$ cat src/rtl/othercar_pkg.sv
// Definitions shared by the left- and right-moving traffic lanes: sequencer
// states, playfield wrap constants, direction encodings and the per-car move.
package othercar_pkg;

  typedef enum logic [2:0] {
    IDLE = 3'd0,
    UPD1 = 3'd1,
    UPD2 = 3'd2,
    UPD3 = 3'd3,
    UPD4 = 3'd4
  } lane_state_t;

  localparam int LANE_X_LEFT_WRAP  = -32;
  localparam int LANE_X_RIGHT_WRAP = 672;
  localparam int LANE_X_RIGHT_EDGE = 640;

  localparam logic LANE_DIR_LEFT  = 1'b1;
  localparam logic LANE_DIR_RIGHT = 1'b0;

  // A car strictly past the left wrap line re-enters at wrap_hi.
  // A car sitting exactly on the line still moves one more step.
  function automatic logic signed [31:0] lane_step_left(
    input logic signed [31:0] x,
    input logic signed [31:0] step,
    input logic signed [31:0] wrap_lo,
    input logic signed [31:0] wrap_hi
  );
    if (x < wrap_lo) return wrap_hi;
    return x - step;
  endfunction

endpackage

$ cat src/rtl/frame_tick_sync.sv
// Brings the asynchronous frame strobe into the Clk domain.
// It produces a one-cycle tick on each rising edge of the strobe.
module frame_tick_sync (
  input  logic Clk,
  input  logic Reset,
  input  logic frame_clk,
  output logic tick
);

  logic sync1_q;
  logic sync2_q;
  logic prev_q;

  always_ff @(posedge Clk) begin
    if (Reset) begin
      sync1_q <= 1'b0;
      sync2_q <= 1'b0;
      prev_q  <= 1'b0;
    end else begin
      sync1_q <= frame_clk;
      sync2_q <= sync1_q;
      prev_q  <= sync2_q;
    end
  end

  assign tick = sync2_q & ~prev_q;

endmodule

$ cat src/rtl/othercarleft.sv
// Left-moving lane with four cars. Each frame tick moves one car per Clk
// cycle through UPD1..UPD4, wrapping cars that leave the left edge.
// Define OTHERCARLEFT_SPEEDUP_EN to add the level port (step = STEP + level).
module othercarleft
  import othercar_pkg::*;
#(
  parameter int X_START1  = 144,
  parameter int X_START2  = 0,
  parameter int X_START3  = 432,
  parameter int X_START4  = 288,
  parameter int Y_LANE    = 360,
  parameter int STEP      = 2,
  parameter int X_WRAP_LO = LANE_X_LEFT_WRAP,
  parameter int X_WRAP_HI = LANE_X_RIGHT_WRAP
) (
  input  logic               Clk,
  input  logic               Reset,
  input  logic               frame_clk,
  input  logic               halt,
`ifdef OTHERCARLEFT_SPEEDUP_EN
  input  logic [1:0]         level,
`endif
  output logic signed [31:0] othercarleft1x,
  output logic signed [31:0] othercarleft2x,
  output logic signed [31:0] othercarleft3x,
  output logic signed [31:0] othercarleft4x,
  output logic signed [31:0] othercarleft1y,
  output logic signed [31:0] othercarleft2y,
  output logic signed [31:0] othercarleft3y,
  output logic signed [31:0] othercarleft4y,
  output logic               othercarleft1dir,
  output logic               othercarleft2dir,
  output logic               othercarleft3dir,
  output logic               othercarleft4dir,
  output logic               frame_done,
  output lane_state_t        dbg_state
);

  logic               tick;
  lane_state_t        state_q, state_d;
  logic signed [31:0] x_q [4];
  logic signed [31:0] x_d [4];
  logic               done_q, done_d;
  logic signed [31:0] step;

  frame_tick_sync u_sync (
    .Clk       (Clk),
    .Reset     (Reset),
    .frame_clk (frame_clk),
    .tick      (tick)
  );

`ifdef OTHERCARLEFT_SPEEDUP_EN
  // level is read live, so a change mid-sequence affects only the remaining cars
  assign step = STEP + $signed({30'd0, level});
`else
  assign step = STEP;
`endif

  always_comb begin
    state_d = state_q;
    x_d     = x_q;
    done_d  = 1'b0;
    case (state_q)
      IDLE: if (tick && !halt) state_d = UPD1;
      UPD1: begin
        x_d[0]  = lane_step_left(x_q[0], step, X_WRAP_LO, X_WRAP_HI);
        state_d = UPD2;
      end
      UPD2: begin
        x_d[1]  = lane_step_left(x_q[1], step, X_WRAP_LO, X_WRAP_HI);
        state_d = UPD3;
      end
      UPD3: begin
        x_d[2]  = lane_step_left(x_q[2], step, X_WRAP_LO, X_WRAP_HI);
        state_d = UPD4;
      end
      UPD4: begin
        x_d[3]  = lane_step_left(x_q[3], step, X_WRAP_LO, X_WRAP_HI);
        done_d  = 1'b1;
        state_d = IDLE;
      end
      default: state_d = IDLE;
    endcase
  end

  always_ff @(posedge Clk) begin
    if (Reset) begin
      state_q <= IDLE;
      x_q[0]  <= X_START1;
      x_q[1]  <= X_START2;
      x_q[2]  <= X_START3;
      x_q[3]  <= X_START4;
      done_q  <= 1'b0;
    end else begin
      state_q <= state_d;
      x_q     <= x_d;
      done_q  <= done_d;
    end
  end

  assign othercarleft1x   = x_q[0];
  assign othercarleft2x   = x_q[1];
  assign othercarleft3x   = x_q[2];
  assign othercarleft4x   = x_q[3];
  assign othercarleft1y   = Y_LANE;
  assign othercarleft2y   = Y_LANE;
  assign othercarleft3y   = Y_LANE;
  assign othercarleft4y   = Y_LANE;
  assign othercarleft1dir = LANE_DIR_LEFT;
  assign othercarleft2dir = LANE_DIR_LEFT;
  assign othercarleft3dir = LANE_DIR_LEFT;
  assign othercarleft4dir = LANE_DIR_LEFT;
  assign frame_done       = done_q;
  assign dbg_state        = state_q;

endmodule

$ cat config.mk
export PLATFORM = ihp-sg13g2
export DESIGN_NAME = othercarleft
export DESIGN_NICKNAME = d
export VERILOG_FILES = /design/src/rtl/othercar_pkg.sv /design/src/rtl/frame_tick_sync.sv /design/src/rtl/othercarleft.sv
export SDC_FILE = /design/constraint.sdc
export NUM_CORES = 1
export LEC_CHECK = 0
export BUFFER_PORTS_ARGS = -buffer_cell sg13g2_buf_4
export CAP_MARGIN = 15
export CORE_ASPECT_RATIO = 1.2
export CORE_MARGIN = 25
export CORE_UTILIZATION = 50
export CTS_BUF_LIST = sg13g2_buf_16
export DETAILED_ROUTE_END_ITERATION = 16
export PLACE_DENSITY = 0.78
export SYNTH_ARGS = -nofsm -noshare
export SYNTH_HDL_FRONTEND = slang
export SYNTH_SLANG_ARGS = --single-unit
$ cat constraint.sdc
create_clock -name Clk -period 2.8 [get_ports Clk]
set_input_delay 0 -clock Clk [delete_from_list [all_inputs] [get_ports Clk]]
set_output_delay 0 -clock Clk [all_outputs]
set_load 0.005 [all_outputs]
$ cat ihp-sg13g2_excerpts/config.mk
# Excerpt of ihp-sg13g2/config.mk
# A value set with ?= is a default, which the design's own settings replace.
export DONT_USE_CELLS += \
sg13g2_lgcp_1 \
sg13g2_sighold \
sg13g2_slgcp_1 \
sg13g2_dfrbp_2
export MIN_ROUTING_LAYER    ?= Metal2
export MAX_ROUTING_LAYER    ?= Metal5
$ cat ihp-sg13g2_excerpts/tech.lef
# Excerpt of ihp-sg13g2/lef/sg13g2_tech.lef
LAYER Metal2
  TYPE ROUTING ;
  DIRECTION VERTICAL ;
  PITCH 0.48 ;
  WIDTH 0.20 ;
END Metal2
LAYER Metal3
  TYPE ROUTING ;
  DIRECTION HORIZONTAL ;
  PITCH 0.42 ;
  WIDTH 0.20 ;
END Metal3
LAYER Metal4
  TYPE ROUTING ;
  DIRECTION VERTICAL ;
  PITCH 0.48 ;
  WIDTH 0.20 ;
END Metal4
LAYER Metal5
  TYPE ROUTING ;
  DIRECTION HORIZONTAL ;
  PITCH 0.42 ;
  WIDTH 0.20 ;
END Metal5
# Excerpt of ihp-sg13g2/lef/sg13g2_stdcell.lef
SITE CoreSite
  CLASS CORE ;
  SIZE 0.48 BY 3.78 ;
END CoreSite
$ cat ihp-sg13g2_excerpts/setRC.tcl
# Excerpt of ihp-sg13g2/setRC.tcl
# Resistance in kohm and capacitance in pF, per um of wire. Final timing uses extracted values instead.
set_layer_rc -layer Metal2 -resistance 2.53519E-03 -capacitance 1.69121E-04
set_layer_rc -layer Metal3 -resistance 1.54329E-03 -capacitance 1.82832E-04
set_layer_rc -layer Metal4 -resistance 6.31424E-04 -capacitance 1.66454E-04
set_layer_rc -layer Metal5 -resistance 6.84051E-04 -capacitance 8.57431E-05
set_wire_rc -signal -resistance 2.07259E-03 -capacitance 1.73072E-04
set_wire_rc -clock -resistance 2.48603E-03 -capacitance 1.44812E-04
$ cat ihp-sg13g2_excerpts/cells.lib
/* Parts of the Liberty data used for synthesis and timing (excerpt, values as in the source). It
   holds, for a selection of cell families, the type with the most total area after synthesis of run
   1. Some cells of the worst setup path after synthesis of run 1 are included. Some of that path's
   arcs have their delay table, in full. The other tables are samples, cut to their first index
   points. Other cells, attributes and tables are omitted. */
/* ihp-sg13g2/lib/sg13g2_stdcell_typ_1p20V_25C.lib */
library (sg13g2_stdcell_typ_1p20V_25C) {
  delay_model : table_lookup;
  capacitive_load_unit (1,pf);
  leakage_power_unit : "1pW";
  time_unit : "1ns";
  voltage_unit : "1V";
  nom_temperature : 25;
  nom_voltage : 1.2;
  operating_conditions (sg13g2_stdcell_typ_1p20V_25C) {
    process : 1;
    temperature : 25;
    voltage : 1.2;
  }
  power_lut_template (POWER_7x7ds1) {
    variable_1 : input_transition_time;
    variable_2 : total_output_net_capacitance;
  }
  lu_table_template (TIMING_DELAY_7x7ds1) {
    variable_1 : input_net_transition;
    variable_2 : total_output_net_capacitance;
  }
  power_lut_template (passive_POWER_7x1ds1) {
    variable_1 : input_transition_time;
  }
  cell (sg13g2_a21oi_1) {
    area : 9.072;
    pin (Y) {
      direction : "output";
      function : "!((A1*A2)+B1)";
      timing () {
        related_pin : "A1";
        timing_sense : negative_unate;
        timing_type : combinational;
        cell_rise (TIMING_DELAY_7x7ds1) {
          index_1 ("0.0186, 0.0966, 0.174, 0.3294, 0.6408, 1.263, 2.5074");
          index_2 ("0.001, 0.0234, 0.039, 0.0648, 0.108, 0.18, 0.3");
          values ( \
            "0.0469102, 0.178703, 0.268736, 0.417645, 0.666346, 1.08112, 1.77306", \
            "0.0726478, 0.211162, 0.301619, 0.450773, 0.700058, 1.11469, 1.80719", \
            "0.0867366, 0.238452, 0.33006, 0.479457, 0.728737, 1.14493, 1.8359", \
            "0.104241, 0.286579, 0.384197, 0.536899, 0.787412, 1.20277, 1.8944", \
            "0.123357, 0.362764, 0.476565, 0.644055, 0.90416, 1.32262, 2.015", \
            "0.142695, 0.469674, 0.613915, 0.814119, 1.10644, 1.5496, 2.25152", \
            "0.167298, 0.610371, 0.806202, 1.06678, 1.42268, 1.93598, 2.69387" \
          );
        }
      }
    }
    pin (A1) {
      direction : "input";
      capacitance : 0.00301392;
      rise_capacitance : 0.00298592;
      fall_capacitance : 0.00304192;
    }
    pin (A2) {
      direction : "input";
      capacitance : 0.00304949;
      rise_capacitance : 0.00309582;
      fall_capacitance : 0.00300316;
    }
    pin (B1) {
      direction : "input";
      capacitance : 0.00287829;
      rise_capacitance : 0.0029488;
      fall_capacitance : 0.00280779;
    }
  }
  cell (sg13g2_buf_1) {
    area : 7.2576;
    cell_leakage_power : 110.317;
    pin (X) {
      direction : "output";
      function : "A";
      internal_power () {
        related_pin : "A";
        rise_power (POWER_7x7ds1) {
          index_1 ("0.0186, 0.0966");
          index_2 ("0.001, 0.0234, 0.039");
          values ( \
            "0.00571442, 0.00612442, 0.00611389", \
            "0.00544305, 0.00577911, 0.00585591" \
          );
        }
      }
    }
    pin (A) {
      direction : "input";
      capacitance : 0.00226339;
      rise_capacitance : 0.00229273;
      fall_capacitance : 0.00223405;
    }
  }
  cell (sg13g2_buf_4) {
    area : 14.5152;
    pin (X) {
      direction : "output";
      function : "A";
      timing () {
        related_pin : "A";
        timing_sense : positive_unate;
        timing_type : combinational;
        cell_fall (TIMING_DELAY_7x7ds1) {
          index_1 ("0.0186, 0.0966, 0.174, 0.3294, 0.6408, 1.263, 2.5074");
          index_2 ("0.001, 0.0936, 0.156, 0.2592, 0.432, 0.72, 1.2");
          values ( \
            "0.0624446, 0.126646, 0.162059, 0.219971, 0.3164, 0.47678, 0.744084", \
            "0.0998451, 0.165055, 0.200625, 0.258456, 0.354944, 0.515315, 0.782426", \
            "0.124525, 0.191821, 0.227359, 0.285247, 0.381483, 0.541902, 0.809068", \
            "0.159644, 0.231784, 0.267445, 0.325087, 0.421314, 0.581694, 0.848629", \
            "0.206049, 0.287523, 0.324136, 0.381138, 0.476863, 0.636349, 0.903047", \
            "0.260422, 0.356317, 0.393672, 0.451581, 0.546171, 0.704788, 0.970741", \
            "0.316414, 0.433542, 0.476436, 0.536923, 0.632485, 0.792146, 1.05667" \
          );
        }
      }
    }
    pin (A) {
      direction : "input";
      capacitance : 0.00370215;
      rise_capacitance : 0.0038592;
      fall_capacitance : 0.00354511;
    }
  }
  cell (sg13g2_dfrbpq_1) {
    area : 48.9888;
    cell_leakage_power : 510.516;
    pin (Q) {
      direction : "output";
      function : "IQ";
    }
    pin (CLK) {
      direction : "input";
      capacitance : 0.00276968;
      rise_capacitance : 0.00296935;
      fall_capacitance : 0.00253673;
      internal_power () {
        rise_power (passive_POWER_7x1ds1) {
          index_1 ("0.0186, 0.0966, 0.174");
          values ( \
            "0.0110468, 0.0106605, 0.0106869" \
          );
        }
      }
    }
    pin (D) {
      direction : "input";
      capacitance : 0.00141962;
      rise_capacitance : 0.00140953;
      fall_capacitance : 0.00142972;
    }
    pin (RESET_B) {
      direction : "input";
      capacitance : 0.00508666;
      rise_capacitance : 0.00509659;
      fall_capacitance : 0.00507838;
    }
    ff (IQ,IQN) {
      clear : "RESET_B'";
      clocked_on : "CLK";
      next_state : "D";
    }
  }
  cell (sg13g2_nand4_1) {
    area : 10.8864;
    cell_leakage_power : 91.5718;
    pin (Y) {
      direction : "output";
      function : "!(A*B*C*D)";
    }
    pin (A) {
      direction : "input";
      capacitance : 0.00287103;
      rise_capacitance : 0.00290247;
      fall_capacitance : 0.00283958;
    }
    pin (B) {
      direction : "input";
      capacitance : 0.00301034;
      rise_capacitance : 0.00310698;
      fall_capacitance : 0.00291369;
    }
    pin (C) {
      direction : "input";
      capacitance : 0.00302907;
      rise_capacitance : 0.00313842;
      fall_capacitance : 0.00291972;
    }
    pin (D) {
      direction : "input";
      capacitance : 0.00299934;
      rise_capacitance : 0.00312127;
      fall_capacitance : 0.00287742;
    }
  }
  cell (sg13g2_nor2_1) {
    area : 7.2576;
    cell_leakage_power : 82.9235;
    pin (Y) {
      direction : "output";
      function : "!(A+B)";
    }
    pin (A) {
      direction : "input";
      capacitance : 0.00304068;
      rise_capacitance : 0.00301218;
      fall_capacitance : 0.00306918;
    }
    pin (B) {
      direction : "input";
      capacitance : 0.00291906;
      rise_capacitance : 0.00299277;
      fall_capacitance : 0.00284534;
    }
  }
  cell (sg13g2_or4_1) {
    area : 14.5152;
    pin (X) {
      direction : "output";
      function : "(A+B+C+D)";
      timing () {
        related_pin : "D";
        timing_sense : positive_unate;
        timing_type : combinational;
        cell_fall (TIMING_DELAY_7x7ds1) {
          index_1 ("0.0186, 0.0966, 0.174, 0.3294, 0.6408, 1.263, 2.5074");
          index_2 ("0.001, 0.0234, 0.039, 0.0648, 0.108, 0.18, 0.3");
          values ( \
            "0.140717, 0.227439, 0.269335, 0.331066, 0.429531, 0.590212, 0.856676", \
            "0.166576, 0.253652, 0.295168, 0.357419, 0.455544, 0.61642, 0.883114", \
            "0.190548, 0.278023, 0.319844, 0.382225, 0.48088, 0.641735, 0.908405", \
            "0.228767, 0.317814, 0.359922, 0.422907, 0.522306, 0.683671, 0.950641", \
            "0.28448, 0.377771, 0.420189, 0.482628, 0.582711, 0.744735, 1.0125", \
            "0.356484, 0.462667, 0.506908, 0.571073, 0.669032, 0.830473, 1.09893", \
            "0.458188, 0.582065, 0.629707, 0.696459, 0.79715, 0.960207, 1.22607" \
          );
        }
      }
    }
    pin (A) {
      direction : "input";
      capacitance : 0.00258785;
      rise_capacitance : 0.00260102;
      fall_capacitance : 0.00257468;
    }
    pin (B) {
      direction : "input";
      capacitance : 0.00249715;
      rise_capacitance : 0.00253225;
      fall_capacitance : 0.00246206;
    }
    pin (C) {
      direction : "input";
      capacitance : 0.00246439;
      rise_capacitance : 0.00251537;
      fall_capacitance : 0.00241342;
    }
    pin (D) {
      direction : "input";
      capacitance : 0.00238229;
      rise_capacitance : 0.00248657;
      fall_capacitance : 0.00227801;
    }
  }
  cell (sg13g2_xnor2_1) {
    area : 14.5152;
    cell_leakage_power : 194.767;
    pin (Y) {
      direction : "output";
      function : "!(A^B)";
    }
    pin (A) {
      direction : "input";
      capacitance : 0.00562179;
      rise_capacitance : 0.00565498;
      fall_capacitance : 0.0055886;
    }
    pin (B) {
      direction : "input";
      capacitance : 0.00508831;
      rise_capacitance : 0.00510961;
      fall_capacitance : 0.00506701;
    }
  }
}
Word level (Yosys, flattened, before mapping)
Cells that the tools add are included.
{ "op_classes": {"n_addsub": 4, "multipliers": 0, "n_div": 0, "order_cmp": 4, "n_eq_ne": 5, "shift": 0, "n_mux": 19, "n_bitwise": 2, "n_reduce_logical": 3} }
{ "ops": {"columns": ["op", "count"], "rows": [
  ["$mux W32", 8],
  ["$lt A32 B6 Y1 const B", 4],
  ["$sub A32 B3 Y32 const B", 4],
  ["$pmux W3 S4", 1],
  ["$mux W1", 9],
  ["$eq A3 B2 Y1 const B", 2],
  ["$eq A3 B1 Y1 const B", 1],
  ["$eq A3 B3 Y1 const B", 1],
  ["$logic_not A3 Y1", 1],
  ["$mux W3", 1],
  ["$ne A2 B2 Y1 const B", 1],
  ["$and A1 B1 Y1", 1],
  ["$logic_and A1 B1 Y1", 1],
  ["$logic_not A1 Y1", 1],
  ["$not A1 Y1", 1]
]} }
{ "totals": {"register_bits": 135, "latchBits": 0, "ram_bits": 0, "rom_bits": 0, "input_bits": 4, "output_inout_bits": 264, "elab_cells": 46, "mem_count": 0} }

Depth between registers and ports, before layout
Gate-level depths: netlist of run 1.
{ "depth": {"depth_word": 5, "mapped_depth": 9, "mapped_depth_nobuf": 5} }

Modules after synthesis
Synthesis of run 1 repeated with hierarchy kept, for this count alone.
{ "hier_totals": {"cells_unflattened": 894, "area_unflattened_um2": 13666.0} }
{ "by_module_without_submodules": {"columns": ["module", "n_inst", "cells_each", "area_each_um2", "seq_area_each_um2"], "rows": [
  ["othercarleft", 1, 886, 13468.3, 6270.6],
  ["frame_tick_sync", 1, 8, 197.8, 147.0]
]} }

Worst setup path before layout of run 1
Ideal clock, no wire load.
{ "synth_timing": {"kind": "reg-to-reg", "start": "reg x_q, in the netlist othercarleft2x[8]", "end": "reg x_q, in the netlist othercarleft2x[28]", "setup_ns": 0.124, "t_arrival_ns": 1.269, "required_ns": 2.676, "setup_slack_ns": 1.407, "stages_incl_launch_ff": 9, "path_buffers": 3, "period_less_slack_ns": 1.393, "path_cell_list": "dfrbpq_1 buf_8 or4_1 or4_1 buf_4 or4_1 buf_4 or4_1 a21oi_1"} }
{ "synth_between": {"elab_chain_cells": 4, "elab_cells_between_ends": 5, "cone_classes": "1 x add/sub; 1 x order compare; 3 x mux"} }
{ "synth_rtl": {"columns": ["item", "line_no", "text"], "rows": [
  ["from (decl)", "othercarleft.sv:41", "logic signed [31:0] x_q [4];"],
  ["$lt A32 B6 Y1", "othercar_pkg.sv:28", "if (x < wrap_lo) return wrap_hi;"],
  ["$mux W1", "othercar_pkg.sv:28", null],
  ["$mux W1", "othercarleft.sv:64", "case (state_q)"],
  ["$mux W32 (*)", "othercar_pkg.sv:29", "return x - step;"]
]} }
Every way passes the cells marked *; elsewhere a longest branch is shown, timed or not. The select of a mux whose other input is x is not followed.
A chain may end at the register's enable or synchronous reset.

Worst setup path in the final report of run 1
{ "layout_timing": {"start": "reg x_q, in the netlist othercarleft1x[13]", "end": "reg x_q, in the netlist othercarleft1x[6]"} }
{ "layout_between": {"elab_chain_cells": 4} }
{ "layout_rtl": {"columns": ["item", "line_no"], "rows": [
  ["$lt A32 B6 Y1", "othercar_pkg.sv:28"],
  ["$mux W1", "othercar_pkg.sv:28"],
  ["$mux W1", "othercarleft.sv:64"],
  ["$mux W32", "othercar_pkg.sv:29"]
]} }
Every way passes these cells. The select of a mux whose other input is x is not followed.

Use of the excerpt's cells after synthesis of run 1
{ "synth_cells_by_type": {"columns": ["cell_type", "count", "area_um2"], "rows": [
  ["dfrbpq_1", 131, 6417.5],
  ["buf_1", 157, 1139.4],
  ["xnor2_1", 51, 740.3],
  ["nor2_1", 93, 675.0],
  ["nand4_1", 44, 479.0],
  ["a21oi_1", 46, 417.3],
  ["or4_1", 26, 377.4],
  ["buf_4", 7, 101.6],
  ["other types (24)", 346, 3452.8],
  ["all cells", 901, 13800.3]
]} }

Slew, load and delay along the worst setup path after synthesis of run 1
Ideal clock, no wire load.
{ "synth_launch": {"kind": "reg-to-reg", "launch_clk_at_ns": 0.0000} }
{ "synth_arcs": {"columns": ["cell_type", "arc", "edges", "in_slew_ns", "fanout", "load_pF", "arc_delay_ns", "out_arrival_ns"], "rows": [
  ["dfrbpq_1", "CLK->Q", "rise->fall", 0.0000, 2, 0.0134, 0.1757, 0.1757],
  ["buf_8", "A->X", "fall->fall", 0.0501, 6, 0.0204, 0.0849, 0.2606],
  ["or4_1", "A->X", "fall->fall", 0.0243, 3, 0.0078, 0.2146, 0.4752],
  ["or4_1", "B->X", "fall->fall", 0.0574, 1, 0.0036, 0.2044, 0.6796],
  ["buf_4", "A->X", "fall->fall", 0.0439, 10, 0.0317, 0.0959, 0.7755],
  ["or4_1", "B->X", "fall->fall", 0.0394, 1, 0.0036, 0.1983, 0.9738],
  ["buf_4", "A->X", "fall->fall", 0.0439, 5, 0.0170, 0.0858, 1.0596],
  ["or4_1", "D->X", "fall->fall", 0.0289, 1, 0.0030, 0.1520, 1.2116],
  ["a21oi_1", "A1->Y", "fall->rise", 0.0423, 1, 0.0014, 0.0572, 1.2688]
]} }
{ "synth_capture": {"t_arrival_ns": 1.2688, "required_ns": 2.6760, "setup_slack_ns": 1.4073} }

==> out/metrics.yaml, run 1 <==
status: "finished, violations left"
violations: "max-fanout violations"
area_growth_pct: 35.0
fp.dieW_um: 202
leakage_nw: 657
layout-drive-gt1-share_pct: 15.7
core_um2: 26900
tns_ns: 0
cts_tree: "done"
crit_required_ns: 2.95
endpoint_kind: "flop"
start_util_pct: 51.4
synth_flop_cell: "dfrbpq_1"
finalCritPeriodShare_pct: 63.6
r2r_slack_ns: 1.02
die_area_um2: 46800
criticalPathCategory: "flop to flop"
synth_top_area_share_pct: 46.5
cts_max_path_buffers: 3
nFillCells: 1254
antenna_found_initial: 0
finalPower_mw: 6.24
vias: 6493
die_h_um: 232
setup_viol: 0
worst-path-max-fanout: 8
ir_worst_vdd_uv: 5530
startpoint_type: "flop"
cts_made_buffers: 49
synthDistinctLibCells: 32
final_common_cell: "tiehi"
avgSynthCellArea_um2: 15.3
fmax_ghz: 0.562
netlist_area_um2: 13800
worstHoldPathType: "primary input to flop"
ys_seq_area_share_pct: 46.5
synth_area_leader_cell: "dfrbpq_1"
ys_warn_count: 1
clock-skew-final_ns: 0.0103
cp-startpoint: "othercarleft1x[13]"
finalCriticalPeriod_ns: 1.78
grt_max_degree: 17
nWellTaps: 0
viasPerCell: 5.44
rsz0062_at_grt: "false"
syn_inst: 901
powerDensity_nw_per_um2: 335
r2r_end: "othercarleft1x[6]"
routabilityCongestion: 0.576
port_buffers: 131
grt_pass1_wl_um: 48200
hold_violations: 0
report.final.slew_viol_count: 0
grt_pass1_vias: 6488
track_usage_pct: 8.97
maxCapViolations: 0
htreeDepth: 5
multi_input_area_um2: 5710
critPathArrivalTime_ns: 1.93
final_cell_mix: "tiehi, dfrbpq_1, buf_4"
io_pins: 268
drc_errors: 0
ys_ff_latch: 131
min_path_cells: 3
worstHoldEndpoint: "othercarleft3x[5]"
clock-root-buffer: "buf_16"
place_hpwl_um: 25000
wl_per_cell_um: 26.6
clk_pin_slew_ns: 0.02
clk_latency_ns: 0.29
regArea_um2: 6420
ant_nets: 0
rr_startpoint: "othercarleft1x[13]"
firstDrtPassIters: 4
routed_wirelength_um: 31700
clock_sinks: 131
hp-start: "Reset"
grt-ovfl-total: 0
drtIter0Drc: 409
rr_worst_depth: 7
worstMarginPinSlew_ns: 0.709
relSlewSlack_pct: 71.7
n_antenna_cell: 0
final_net_count: 1197
drv_fanout: 1
synth_area_leaders: "dfrbpq_1, buf_1, xnor2_1"
rows: 47
==> layout make-up <==
class / count / area share [%]
flip-flops and latches: 131 / 34.4
clock inverters: 3 / 0.0876
clock buffers: 49 / 11.9
tie cells: 267 / 10.4
inverters: 23 / 0.672
repair buffers: 171 / 11.9
multi-input cells: 550 / 30.6
==> worst max-delay path by stage <==
| stage | end | slack (ns) | cells past startpoint |
|---|---|---|---|
| floorplan | othercarleft2x[28] | 1.41 | 8 |
| global placement | othercarleft1x[15] | 1.11 | 7 |
| detailed placement | othercarleft1x[10] | 1.04 | 7 |
| CTS | othercarleft1x[6] | 1.02 | 7 |
| global route | othercarleft2x[27] | 0.87 | 9 |
| finish | othercarleft1x[6] | 1.02 | 7 |
==> cell families after synthesis <==
kind of cell | count (synthesis) | share of synthesized area, %
XOR/XNOR | 71 | 7.47
other | 2 | 0.105
AO/OA/AOI/OAI | 91 | 6.22
buffers and inverters | 218 | 12.0
multiplexers | 1 | 0.131
AND/OR/NAND/NOR | 387 | 27.5
flip-flops | 131 | 46.5
==> power breakdown <==
| part | internal (mW) | total [mW] | switching (mW) |
|---|---|---|---|
| logic | 0.108 | 0.280 | 0.172 |
| registers | 2.58 | 2.61 | 0.0351 |
| clock network | 2.53 | 3.35 | 0.820 |
==> state kept, by name, indices dropped and copies added (netlist names) <==
name / cells
dbg_state: 3
frame_done: 1
othercarleft1x: 31
othercarleft2x: 31
othercarleft3x: 31
othercarleft4x: 31
u_sync.prev_q: 1
u_sync.sync1_q: 1
u_sync.sync2_q: 1
==> cells in the mapped netlist, drive strengths merged (22+ instances only) <==
master	instances
nand2	30
nor3	38
o21ai	36
or2	22
dfrbpq	131
buf	195
or4	26
nand4	44
xnor2	51
a21oi	46
nor4	51
inv	23
nor2	93
==> critical path, cell delays in order (launching register included) <==
cell      delay, ns
dfrbpq_1       0.23
nand4_1        0.14
nor4_1         0.28
a21o_1         0.26
o21ai_1        0.24
buf_1          0.20
buf_1          0.18
a21oi_1        0.10
==> stage by stage <==
stage	worst slack (ns)	utilization (%)	cells	hold slack (ns)	area, um2
CTS	1.02	69.4	1194	0.0563	18600
finish	1.02	69.4	1194	0.0641	18600
global route	0.866	69.4	1194	0.0738	18600
detailed placement	1.04	60.9	1140	0.160	16400
floorplan	1.41	-	1166	0.0901	15700
global placement	1.11	60.9	1140	0.157	16400
==> layer usage <==
| metal | share of wire [%] | wire, um | global-route usage (%) | up-vias |
|---|---|---|---|---|
| Metal5 | 0 | 0 | 0 | - |
| Metal4 | 2.3 | 733 | 0 | 0 |
| Metal3 | 43 | 13600 | 13.4 | 159 |
| Metal1 | - | - | - | 3387 |
| Metal2 | 55 | 17400 | 23.6 | 2947 |
==> timing repair <==
action | 4_1_cts | 5_1_grt
setup buffers | 0 | 0
resized for setup | 0 | 0
hold endpoints to repair | 2 | 0
hold buffers | 2 | 0
No activity file was read; power rests on OpenSTA's default activity.
==> run 2: changes to the inputs <==
- clock period: 2.8 -> 1.8 ns (I/O delays scaled with it)
==> run 2 against run 1 <==
Against the previous run: the flow still finishes with violations (max-fanout violations); sequential power grew 56%; combinational power grew 58%; cell area grew 0.53%; die area is the same; clock skew shrank 0.0037 ns; wire length grew 2.0%; final cell count grew 1.0%; hold slack gained 0.18 ns; critical endpoint is now othercarleft2x[15]; largest cell class unchanged.
==> out/metrics.yaml, run 2 (synthesis results as in run 1) <==
ant_nets: 0  # unchanged
clock_sinks: 131  # unchanged
leakage_nw: 648  # -1.3%
rsz0062_at_grt: "false"
criticalPathCategory: "flop to flop"
cts_setup_buffers: 0  # unchanged
viasPerCell: 5.39  # -0.92%
routabilityCongestion: 0.579  # +0.61%
worstHoldPathType: "primary input to flop"
die_h_um: 232  # unchanged
layout-drive-gt1-share_pct: 15.7  # -0.074 points
core_um2: 26900  # unchanged
cts_resized: 0  # unchanged
fmax_ghz: 0.634  # +13%
wl_metal4_um: 852  # +16%
drv_fanout: 1  # unchanged
port_buffers: 131  # unchanged
htreeDepth: 5  # unchanged
cts_made_buffers: 49  # unchanged
tns_ns: 0  # unchanged
track_usage_pct: 9.05  # +0.086 points
drc_errors: 0  # unchanged
clk_pin_slew_ns: 0.02  # about the same
grt_max_degree: 17  # unchanged
report.final.slew_viol_count: 0  # unchanged
antenna_found_initial: 0  # unchanged
grt_pass1_wl_um: 48500  # +0.46%
fp.dieW_um: 202  # unchanged
routed_wirelength_um: 32400  # +2.0%
nWellTaps: 0  # unchanged
worstMarginPinSlew_ns: 0.415  # -0.294 ns
finalCriticalPeriod_ns: 1.58  # -0.203 ns
grt-ovfl-total: 0  # unchanged
rows: 47  # unchanged
critPathArrivalTime_ns: 1.73  # -0.20 ns
maxCapViolations: 0  # unchanged
clock-skew-final_ns: 0.00660  # -0.00369 ns
crit_required_ns: 1.95  # -1.00 ns
area_growth_pct: 35.7
wl_per_cell_um: 26.8  # +0.96%
metal2_length_um: 17900  # +3.2%
clk_latency_ns: 0.29  # about the same
clock-root-buffer: "buf_16"
grt_pass1_vias: 6567  # +1.2%
firstDrtPassIters: 4  # unchanged
die_area_um2: 46800  # unchanged
wl_metal3_um: 13600  # -0.37%
place_hpwl_um: 25300  # +1.4%
startpoint_type: "flop"
worst-path-max-fanout: 8  # unchanged
finalCritPeriodShare_pct: 87.6  # +24 points
relSlewSlack_pct: 83.4  # +12 points
final_cell_mix: "tiehi, dfrbpq_1, buf_4"
powerDensity_nw_per_um2: 520  # +55%
violations: "max-fanout violations"
setup_viol: 0  # unchanged
final_common_cell: "tiehi"
drtIter0Drc: 449  # +9.8%
io_pins: 268  # unchanged
ir_worst_vdd_uv: 9720  # +76%
status: "finished, violations left"
final_net_count: 1209  # +1.0%
vias: 6498  # +0.077%
hold_violations: 0  # unchanged
hold_buffers: 3  # +1
cts_tree: "done"
cts_max_path_buffers: 3  # unchanged
start_util_pct: 51.4  # unchanged
endpoint_kind: "flop"
n_antenna_cell: 0  # unchanged
finalPower_mw: 9.74  # +56%
run 2: changes by cell type in the layout (fill, tap and decap cells not counted):
cell / before / now
buf_1: 38 / 48
buf_2: 0 / 1
dlygate4sd3_1: 2 / 3
run 2: power by group:
group | total [mW] | internal, mW | switching (mW)
registers | 4.06 | 4.01 | 0.0504
clock network | 5.24 | 3.94 | 1.30
logic | 0.442 | 0.173 | 0.270
total | 9.74 | 8.12 | 1.62
run 2: metal layers:
layer | track usage [%] | vias to the layer above | part of all wire [%]
Metal1 | - | 3412 | -
Metal2 | 23.9 | 2947 | 55
Metal3 | 13.3 | 139 | 42
Metal4 | 0.167 | 0 | 2.6
Metal5 | 0 | - | 0
run 2: through the flow:
stage          util (%)  hold slack, ns  instance area, um2  worst slack, ns  cells
3_3_place_gp       61.2           0.168               16400            0.335   1151
6_report           69.7           0.247               18700            0.223   1206
3_5_place_dp       61.2           0.168               16400            0.253   1151
2_1_floorplan         -          0.0901               15700            0.407   1166
5_1_grt            69.7           0.223               18700           0.0771   1206
4_1_cts            69.7           0.229               18700            0.245   1206
run 2: final timing paths:
| kind | startpoint | slack (ns) | end | cells after the start |
|---|---|---|---|---|
| worst max-delay path | othercarleft2x[13] | 0.22 | othercarleft2x[15] | 7 |
| worst min-delay path | Reset | 0.25 | othercarleft3x[9] | 3 |
| worst max register to register | othercarleft2x[13] | 0.22 | othercarleft2x[15] | 7 |
| worst min register to register | u_sync.sync1_q | 0.25 | u_sync.sync2_q | 1 |
run 2: layout make-up:
cell class / count / area, um2
clock buffer: 49 / 2220
clock inverter: 3 / 16.3
fill: 1279 / 8130
inverter: 23 / 125
multi-input combinational: 550 / 5710
sequential: 131 / 6420
tie: 267 / 1940
timing repair buffer: 183 / 2310
run 2: critical path, cell delays in order, from the launching register on:
cell	delay, ns
dfrbpq_1	0.27
nand4_1	0.15
or4_1	0.26
o21ai_1	0.20
o21ai_1	0.15
buf_1	0.14
buf_1	0.17
a21oi_1	0.10
==> run 3: changes to the inputs <==
- CORE_ASPECT_RATIO: 1.2 -> 1.1
==> run 3 against run 2 <==
Against the previous run: the run still ends with max-fanout violations unresolved; sequential cell count is the same; clock-buffer cell count did not move; hold slack improved by 0.0066 ns; sequential power barely moved; global-route usage up 0.13 points; critical endpoint is now othercarleft2x[21].
==> out/metrics.yaml, run 3 (synthesis results as in run 1) <==
status: "finished, violations left"
violations: "max-fanout violations"
endpoint: "othercarleft2x[21]"
critPathMaxStageDelay_ns: 0.29  # +0.02 ns
rr_worst_depth: 7  # unchanged
drv_fanout: 1  # unchanged
startpoint_type: "flop"
clk_pin_slew_ns: 0.02  # about the same
worstMarginPinSlew_ns: 0.392  # -0.0233 ns
leakage_nw: 655  # +1.1%
rsz0062_at_grt: "false"
area_growth_pct: 35.8  # about the same
track_usage_pct: 9.19  # +0.13 points
power.switching_mw: 1.61  # -0.73%
powerDensity_nw_per_um2: 519  # -0.14%
ir_worst_vdd_uv: 3860  # -60%
pwr-share-seq_pct: 41.8  # about the same
finalPower_mw: 9.73  # -0.14%
grt-ovfl-total: 0  # unchanged
routabilityCongestion: 0.573  # -1.1%
cp-startpoint: "dbg_state[2]"
criticalPathCategory: "flop to flop"
grt_max_degree: 17  # unchanged
drc_errors: 0  # unchanged
crit_slowest_cell: "o21ai_1"
core_um2: 26900  # unchanged
setup_viol: 0  # unchanged
drtIter0Drc: 288  # -36%
dp_cells: 1149  # -0.17%
firstDrtPassIters: 4  # unchanged
wl_per_cell_um: 26.7  # -0.61%
place_hpwl_um: 25000  # -1.1%
die_area_um2: 46700  # -0.11%
routed_wirelength_um: 32100  # -0.69%
grt_pass1_vias: 6654  # +1.3%
clk_latency_ns: 0.29  # about the same
antenna_found_initial: 0  # unchanged
report.final.slew_viol_count: 0  # unchanged
vias: 6394  # -1.6%
endpoint_kind: "flop"
internal_power_mw: 8.12  # about the same
final_common_cell: "tiehi"
tns_ns: 0  # unchanged
r2r_end: "othercarleft2x[21]"
maxCapViolations: 0  # unchanged
worst-path-max-fanout: 8  # unchanged
crit_required_ns: 1.96  # about the same
layout-drive-gt1-share_pct: 15.7  # about the same
io_pins: 268  # unchanged
worstHoldPathType: "flop to flop"
clock-root-buffer: "buf_16"
holdWs_ns: 0.253  # +0.00658 ns
htreeDepth: 5  # unchanged
finalCritPeriodShare_pct: 88.0  # +0.38 points
place_area_um2: 16400  # about the same
port_buffers: 131  # unchanged
start_util_pct: 51.4  # unchanged
fp.dieW_um: 208  # +3.3%
rows: 45  # -4.3%
n_antenna_cell: 0  # unchanged
power_frac_comb_pct: 4.5  # about the same
cts_tree: "done"
fmax_ghz: 0.631  # -0.44%
final_cell_mix: "tiehi, dfrbpq_1, buf_4"
path_cells: "buf_1 > nor2b_1 > nor2b_1 > inv_1 > o21ai_1 > buf_1 > o21ai_1"
clock_sinks: 131  # unchanged
clock-skew-final_ns: 0.00610  # -0.000504 ns
power.share.switching_pct: 16.5  # -0.099 points
rr_startpoint: "dbg_state[2]"
clkPwrFrac_pct: 53.8  # about the same
nWellTaps: 0  # unchanged
cts_resized: 0  # unchanged
ant_nets: 0  # unchanged
viasPerCell: 5.31  # -1.5%
cts_made_buffers: 49  # unchanged
fin_cells: 1205  # -0.083%
cts_max_path_buffers: 3  # unchanged
final_net_count: 1208  # -0.083%
hold_violations: 0  # unchanged
final_area_um2: 18700  # about the same
finalCriticalPeriod_ns: 1.58  # +0.00692 ns
critPathArrivalTime_ns: 1.74  # about the same
relSlewSlack_pct: 84.4  # +0.93 points
die_h_um: 224  # -3.3%
r2r_slack_ns: 0.22  # about the same
grt_pass1_wl_um: 48700  # +0.39%
## run 3: metal layers
layer | wire (um) | vias up | track usage [%]
Metal4 | 711 | 0 | 0.0185
Metal5 | 0 | - | 0
Metal3 | 14000 | 136 | 14.3
Metal2 | 17400 | 2855 | 23.3
Metal1 | - | 3403 | -
## run 3: how the worst min path moves through the flow
stage / start / endpoint / slack [ns] / cells past startpoint
CTS: Reset / othercarleft3x[9] / 0.24 / 3
global placement: Reset / othercarleft3x[9] / 0.16 / 2
detailed placement: frame_clk / u_sync.sync1_q / 0.16 / 2
floorplan: frame_clk / u_sync.sync1_q / 0.09 / 1
finish: u_sync.sync1_q / u_sync.sync2_q / 0.25 / 1
global route: Reset / othercarleft3x[9] / 0.25 / 3
## run 3: final cells by class
class	instances	area, um2
clock buffers	49	2220
clock inverters	3	16.3
fillers	1222	8130
inverters	23	125
multi-input cells	550	5710
flip-flops and latches	131	6420
tie cells	267	1940
repair buffers	182	2310
## run 3: critical path: cells and delay by family (launching register included)
kind / cells / cell delay, ns
buf+inv: 3 / 0.50
flops: 1 / 0.21
simple gates: 2 / 0.36
compound gates: 2 / 0.39
## run 3: repair_timing
action	CTS	global route
setup buffers	0	0
hold buffers	4	0
hold endpoints to repair	4	0
## run 3: through the flow
stage | setup slack (ns) | utilization (%)
finish | 0.216 | 69.7
global route | 0.0503 | 69.7
CTS | 0.190 | 69.7
detailed placement | 0.239 | 61.2
global placement | 0.259 | 61.2
floorplan | 0.407 | -
## run 3: power groups by stage
stage	sequential, mW	clock [mW]	combinational [mW]
global placement	4.09	0	0.394
floorplan	4.06	0	0.359
finish	4.06	5.23	0.435
detailed placement	4.09	0	0.399
global route	4.07	5.43	0.492
CTS	4.06	5.27	0.409
